[src/rtl/alu_cmd_controller_if.sv]
`default_nettype none
// ============================================================================
// Module      : alu_cmd_controller_if
// Description : Bus bundle between the command controller and its UART/ALU
//               environment. The master side is the controller.
// Revision    : 1.0 - initial release
// ============================================================================
interface alu_cmd_controller_if #(
    parameter int N    = 8,
    parameter int OP_W = 6
);
    logic [N-1:0]    rx_data;
    logic            rx_done;
    logic [N-1:0]    alu_result;
    logic            tx_done;
    logic [N-1:0]    reg_a;
    logic [N-1:0]    reg_b;
    logic [OP_W-1:0] alu_op;
    logic [N-1:0]    tx_data;
    logic            tx_start;
    logic [N-1:0]    data_out;
    logic [4:0]      state_output;
    logic            cmd_err;
    logic            rx_overrun;

    modport master (
        input  rx_data, rx_done, alu_result, tx_done,
        output reg_a, reg_b, alu_op, tx_data, tx_start, data_out,
               state_output, cmd_err, rx_overrun
    );

    modport slave (
        output rx_data, rx_done, alu_result, tx_done,
        input  reg_a, reg_b, alu_op, tx_data, tx_start, data_out,
               state_output, cmd_err, rx_overrun
    );
endinterface
`default_nettype wire

[src/rtl/alu_cmd_controller.sv]
`default_nettype none
// ============================================================================
// Module      : alu_cmd_controller
// Description : Decodes a UART byte stream into operand/opcode loads and
//               execute commands; launches one UART transmit of the ALU
//               result per execute and reports its one-hot state.
// Revision    : 1.0 - initial release
// ============================================================================
module alu_cmd_controller #(
    parameter int             N        = 8,
    parameter int             OP_W     = 6,
    parameter logic [N-1:0]   CMD_A    = 'h01,
    parameter logic [N-1:0]   CMD_B    = 'h02,
    parameter logic [N-1:0]   CMD_OP   = 'h03,
    parameter logic [N-1:0]   CMD_EXEC = 'h04
) (
    input  logic                 clk,
    input  logic                 reset,
    alu_cmd_controller_if.master bus
);

    // One-hot encoding doubles as the debug/LED output.
    typedef enum logic [4:0] {
        IDLE    = 5'b00001,
        WAIT_A  = 5'b00010,
        WAIT_B  = 5'b00100,
        WAIT_OP = 5'b01000,
        SEND    = 5'b10000
    } state_t;

    state_t          r_state,      w_state_nxt;
    logic [N-1:0]    r_reg_a,      w_reg_a_nxt;
    logic [N-1:0]    r_reg_b,      w_reg_b_nxt;
    logic [OP_W-1:0] r_alu_op,     w_alu_op_nxt;
    logic [N-1:0]    r_tx_data,    w_tx_data_nxt;
    logic            r_tx_start,   w_tx_start_nxt;
    logic [N-1:0]    r_data_out,   w_data_out_nxt;
    logic            r_cmd_err,    w_cmd_err_nxt;
    logic            r_rx_overrun, w_rx_overrun_nxt;

    // State and all outputs are registered; reset wins over everything.
    always_ff @(posedge clk) begin
        if (reset) begin
            r_state      <= IDLE;
            r_reg_a      <= '0;
            r_reg_b      <= '0;
            r_alu_op     <= '0;
            r_tx_data    <= '0;
            r_tx_start   <= 1'b0;
            r_data_out   <= '0;
            r_cmd_err    <= 1'b0;
            r_rx_overrun <= 1'b0;
        end else begin
            r_state      <= w_state_nxt;
            r_reg_a      <= w_reg_a_nxt;
            r_reg_b      <= w_reg_b_nxt;
            r_alu_op     <= w_alu_op_nxt;
            r_tx_data    <= w_tx_data_nxt;
            r_tx_start   <= w_tx_start_nxt;
            r_data_out   <= w_data_out_nxt;
            r_cmd_err    <= w_cmd_err_nxt;
            r_rx_overrun <= w_rx_overrun_nxt;
        end
    end

    // Next-state and next-register decode; pulses default low each cycle.
    always_comb begin
        w_state_nxt      = r_state;
        w_reg_a_nxt      = r_reg_a;
        w_reg_b_nxt      = r_reg_b;
        w_alu_op_nxt     = r_alu_op;
        w_tx_data_nxt    = r_tx_data;
        w_tx_start_nxt   = 1'b0;
        w_data_out_nxt   = r_data_out;
        w_cmd_err_nxt    = 1'b0;
        w_rx_overrun_nxt = r_rx_overrun;

        case (r_state)
            IDLE: begin
                if (bus.rx_done) begin
                    case (bus.rx_data)
                        CMD_A:    w_state_nxt = WAIT_A;
                        CMD_B:    w_state_nxt = WAIT_B;
                        CMD_OP:   w_state_nxt = WAIT_OP;
                        CMD_EXEC: begin
                            // Capture the result now so tx_data is stable
                            // for the whole transmission.
                            w_tx_data_nxt  = bus.alu_result;
                            w_tx_start_nxt = 1'b1;
                            w_state_nxt    = SEND;
                        end
                        default:  w_cmd_err_nxt = 1'b1;
                    endcase
                end
            end
            // The byte after a command is always data, even if it looks
            // like a command code.
            WAIT_A: begin
                if (bus.rx_done) begin
                    w_reg_a_nxt = bus.rx_data;
                    w_state_nxt = IDLE;
                end
            end
            WAIT_B: begin
                if (bus.rx_done) begin
                    w_reg_b_nxt = bus.rx_data;
                    w_state_nxt = IDLE;
                end
            end
            WAIT_OP: begin
                if (bus.rx_done) begin
                    w_alu_op_nxt = bus.rx_data[OP_W-1:0];
                    w_state_nxt  = IDLE;
                end
            end
            SEND: begin
                // Bytes received mid-transmit are lost; flag it until reset.
                if (bus.rx_done) begin
                    w_rx_overrun_nxt = 1'b1;
                end
                if (bus.tx_done) begin
                    w_data_out_nxt = r_tx_data;
                    w_state_nxt    = IDLE;
                end
            end
            default: w_state_nxt = IDLE;
        endcase
    end

    assign bus.reg_a        = r_reg_a;
    assign bus.reg_b        = r_reg_b;
    assign bus.alu_op       = r_alu_op;
    assign bus.tx_data      = r_tx_data;
    assign bus.tx_start     = r_tx_start;
    assign bus.data_out     = r_data_out;
    assign bus.state_output = r_state;
    assign bus.cmd_err      = r_cmd_err;
    assign bus.rx_overrun   = r_rx_overrun;

endmodule
`default_nettype wire
[src/flat_wrapper.sv]
// flat-port wrapper written by rule: the top's interface ports become plain ports
module alu_cmd_controller_flat 
#(
    parameter int             N        = 8,
    parameter int             OP_W     = 6,
    parameter logic [N-1:0]   CMD_A    = 'h01,
    parameter logic [N-1:0]   CMD_B    = 'h02,
    parameter logic [N-1:0]   CMD_OP   = 'h03,
    parameter logic [N-1:0]   CMD_EXEC = 'h04
)
  (clk, reset, bus_rx_data, bus_rx_done, bus_alu_result, bus_tx_done, bus_reg_a, bus_reg_b, bus_alu_op, bus_tx_data, bus_tx_start, bus_data_out, bus_state_output, bus_cmd_err, bus_rx_overrun);
  alu_cmd_controller_if #(.N(N), .OP_W(OP_W)) bus_i ();
  input  logic clk;
  input  logic reset;
  input wire logic [$bits(bus_i.rx_data)-1:0] bus_rx_data;
  input wire logic [$bits(bus_i.rx_done)-1:0] bus_rx_done;
  input wire logic [$bits(bus_i.alu_result)-1:0] bus_alu_result;
  input wire logic [$bits(bus_i.tx_done)-1:0] bus_tx_done;
  output wire logic [$bits(bus_i.reg_a)-1:0] bus_reg_a;
  output wire logic [$bits(bus_i.reg_b)-1:0] bus_reg_b;
  output wire logic [$bits(bus_i.alu_op)-1:0] bus_alu_op;
  output wire logic [$bits(bus_i.tx_data)-1:0] bus_tx_data;
  output wire logic [$bits(bus_i.tx_start)-1:0] bus_tx_start;
  output wire logic [$bits(bus_i.data_out)-1:0] bus_data_out;
  output wire logic [$bits(bus_i.state_output)-1:0] bus_state_output;
  output wire logic [$bits(bus_i.cmd_err)-1:0] bus_cmd_err;
  output wire logic [$bits(bus_i.rx_overrun)-1:0] bus_rx_overrun;
  assign bus_i.rx_data = bus_rx_data;
  assign bus_i.rx_done = bus_rx_done;
  assign bus_i.alu_result = bus_alu_result;
  assign bus_i.tx_done = bus_tx_done;
  assign bus_reg_a = bus_i.reg_a;
  assign bus_reg_b = bus_i.reg_b;
  assign bus_alu_op = bus_i.alu_op;
  assign bus_tx_data = bus_i.tx_data;
  assign bus_tx_start = bus_i.tx_start;
  assign bus_data_out = bus_i.data_out;
  assign bus_state_output = bus_i.state_output;
  assign bus_cmd_err = bus_i.cmd_err;
  assign bus_rx_overrun = bus_i.rx_overrun;
  alu_cmd_controller #(.N(N), .OP_W(OP_W), .CMD_A(CMD_A), .CMD_B(CMD_B), .CMD_OP(CMD_OP), .CMD_EXEC(CMD_EXEC)) u_core (.clk(clk), .reset(reset), .bus(bus_i));
endmodule
[config.mk]
export PLATFORM = asap7
export DESIGN_NAME = alu_cmd_controller_flat
export DESIGN_NICKNAME = d
export VERILOG_FILES = /design/src/rtl/alu_cmd_controller_if.sv /design/src/rtl/alu_cmd_controller.sv /design/src/flat_wrapper.sv
export SDC_FILE = /design/constraint.sdc
export NUM_CORES = 1
export LEC_CHECK = 0
export ABC_CLOCK_PERIOD_IN_PS = 230
export BUFFER_PORTS_ARGS = -buffer_cell BUFx3_ASAP7_75t_R
export CORE_MARGIN = 1
export CORE_UTILIZATION = 40
export CORNER = BC
export CTS_CLUSTER_DIAMETER = 10
export CTS_CLUSTER_SIZE = 30
export DETAILED_ROUTE_END_ITERATION = 10
export PLACE_DENSITY = 0.78
export SYNTH_ARGS = -nofsm -noshare
export SYNTH_HDL_FRONTEND = slang
export SYNTH_SLANG_ARGS = --single-unit
export TNS_END_PERCENT = 5
[constraint.sdc]
# times in ps, capacitances in fF
create_clock -name clk -period 230 [get_ports clk]
set_clock_uncertainty 20 [all_clocks]
set_input_delay 46 -clock clk [delete_from_list [all_inputs] [get_ports clk]]
set_output_delay 46 -clock clk [all_outputs]
set_load 2 [all_outputs]
==> impl_metrics.tcl <==
set metrics [dict create \
    avgRoutedWirePerCell_um 1.61 \
    post-route-drc-count 0 \
    cts_max_path_buffers 2 \
    worstMarginPinSlew_ps 80.3 \
    wl_m3_um 274 \
    cts_setup_buffers 0 \
    drt-total-wl_um 603 \
    yosysTopAreaCell "DFFHQNx1" \
    die_w_um 10.6 \
    rsz0062_at_grt "no" \
    diodes 0 \
    drv_cap 0 \
    root_buffer "BUFx2" \
    syn_area_um2 29.4 \
    grt_first_pass_wirelength_um 993 \
    dr_total_vias 2265 \
    cellPowerDensity_nw_per_um2 16000 \
    critical_path_class "reg -> reg" \
    wl_m2_um 238 \
    avgSynthCellArea_um2 0.125 \
    start_util_pct 41.1 \
    worstSetupStartpoint "u_core.bus.state_output[4]" \
    hold_path_class "in -> reg" \
    grt_pass1_vias 2176 \
    yosysTopAreaCellShare_pct 45.7 \
    fin_area_um2 37.9 \
    synthCells 235 \
    critical_path_peak_fanout 16 \
    ys_warn_count 1 \
    fmaxAchievable_mhz 4810 \
    cts_sinks 46 \
    routed_via_density 6.04 \
    drtIter0Drc 62 \
    cp-endpoint "u_core.bus.tx_data[6]" \
    drive_gt1_share_pct 44.7 \
    syn_nets 255 \
    hold_violations 0 \
    leakagePower_uw 0.0259 \
    htreeDepth 2 \
    numCtsBuffers 5 \
    hpwlAfterDp_um 460 \
    route.m4.wl_um 53 \
    required_ps 242 \
    mostFrequentLayoutCell "BUFx3" \
    post-route-period-util_pct 90.4 \
    firstDrtPassIters 4 \
    r2r_start "u_core.bus.state_output[4]" \
    area_delta_synth_final_pct 29.3 \
    status "finished, final reports clean" \
    dpl_cell_area_um2 36.7 \
    hold_buffers 2 \
    vdd_ir_drop_max_mv 3.74 \
    rows 31 \
    portBuffers 65 \
    setup_viol 0 \
    fin_crit_ps 208 \
    relSlewSlack_pct 74.9 \
    grt_max_degree 24 \
    clkLatencyLatePin_ps 41 \
    reg2reg_to "u_core.bus.tx_data[6]" \
    crit_arrival_ps 220 \
    cp-start-kind "flip-flop" \
    cts-resized-gates 0 \
    die-area_um2 112 \
    grt.total_usage_pct 6.91 \
    die_y_um 10.6 \
    boundaryPins 66 \
    nets 332 \
    netlist_top_cells_area "DFFHQNx1 (46%), OA211x2 (15%), NAND2x1 (11%)" \
    globalplace.congestion 0.559 \
    ff2ff_setup_slack_ps 22 \
    crit_path_end_kind "flip-flop" \
    reg2reg_depth 6 \
    cts_tree "built" \
    ys_types 24 \
    postRouteAntennaNets 0 \
    timing.hold.ws_ps 2.84 \
    grt-ovfl-total 0 \
    clkSlewWorstSetupHoldPaths_ps 33 \
    ys_ff_latch 46 \
    slew_viol_final 0 \
    fp.coreArea_um2 71.4 \
    mostFrequentLayoutCells "BUFx3 (78), INVx1 (52), DFFHQNx1 (46)" \
    yosysSeqAreaShare_pct 45.7 \
]
## kinds of logic (layout without fill, tap and decap cells)
logic type | count (synthesis) | in the layout | share of synthesized area [%]
AO/OA/AOI/OAI | 58 | 58 | 22.0
flip-flops | 46 | 46 | 45.7
buffers and inverters | 69 | 147 | 12.5
AND/OR/NAND/NOR | 61 | 61 | 19.2
XOR/XNOR | 1 | 1 | 0.546
## final cells by class
class,instances,area [um2]
Clock inverter,2,0.146
Fill cell,369,33.5
Clock buffer,6,0.481
Timing Repair Buffer,87,7.55
Tap cell,62,1.81
Inverter,52,2.27
Sequential cell,46,13.4
Multi-Input combinational cell,120,12.3
## where the power goes
group          switching (uW)  internal (uW)  leakage, uW
Sequential               7.85            318      0.00755
Combinational            71.1           65.8       0.0180
Clock                     100           45.1     0.000402
Total                     179            429       0.0259
## layer usage
metal	track usage [%]	share of wire (%)	up-vias
M2	15.2	39	1159
M3	12.9	45	139
M1	-	-	922
M4	2.85	8.8	45
M7	0	0	-
M6	0	0	0
M5	3.04	6.0	0
## how the worst min path moves through the flow
stage / start / end / slack, ps / cells past startpoint
6_report: bus_alu_result[0] / u_core.bus.tx_data[0] / 3 / 2
3_5_place_dp: u_core.bus.rx_overrun / u_core.bus.rx_overrun / 36 / 3
5_1_grt: bus_rx_data[7] / u_core.bus.reg_b[7] / 0.1 / 2
2_1_floorplan: reset / u_core.bus.state_output[4] / 21 / 1
4_1_cts: bus_alu_result[1] / u_core.bus.tx_data[1] / 0.7 / 2
3_3_place_gp: u_core.bus.rx_overrun / u_core.bus.rx_overrun / 35 / 3
## stage by stage
| step | instances | utilization [%] | total power, uW | setup TNS, ps | worst slack [ps] |
|---|---|---|---|---|---|
| floorplan | 235 | - | 434 | -17.8 | -8.91 |
| finish | 375 | 53.1 | 609 | 0 | 22.1 |
| detailed placement | 359 | 51.4 | 472 | -114 | -13.6 |
| global placement | 359 | 51.4 | 471 | -89.9 | -11.0 |
| global route | 375 | 53.1 | 625 | 0 | 16.8 |
| CTS | 369 | 52.5 | 608 | 0 | 24.4 |
## sequential cells by signal, summed over array words and instances (netlist names)
signal                   cells
u_core.bus.reg_a             8
u_core.bus.state_output      5
u_core.bus.cmd_err           1
u_core.bus.data_out          8
u_core.bus.tx_data           8
u_core.bus.rx_overrun        1
u_core.bus.tx_start          1
u_core.bus.alu_op            6
u_core.bus.reg_b             8
## critical path, stage by stage, from the launching register on
cell and delay (ps):
DFFHQNx1 51, NAND2x1 12, OR5x1 40, OR3x1 25, BUFx6f 19, NAND2x1 9, OA211x2 20
## cells in the mapped netlist
library cell	instances
OR3x1	4
AOI211x1	1
OR5x1	2
XNOR2x2	1
NAND2x1	36
BUFx6f	2
OR2x2	1
OR4x1	6
INVx1	52
BUFx3	1
AND2x2	1
OA211x2	38
AOI21x1	1
AND4x1	2
AND3x1	2
BUFx2	14
NOR2x1	4
OA21x2	4
NOR3x1	1
OAI21x1	2
DFFHQNx1	46
AO22x1	1
AND5x1	2
AO21x1	11
Power figures use the tool's default switching activity.
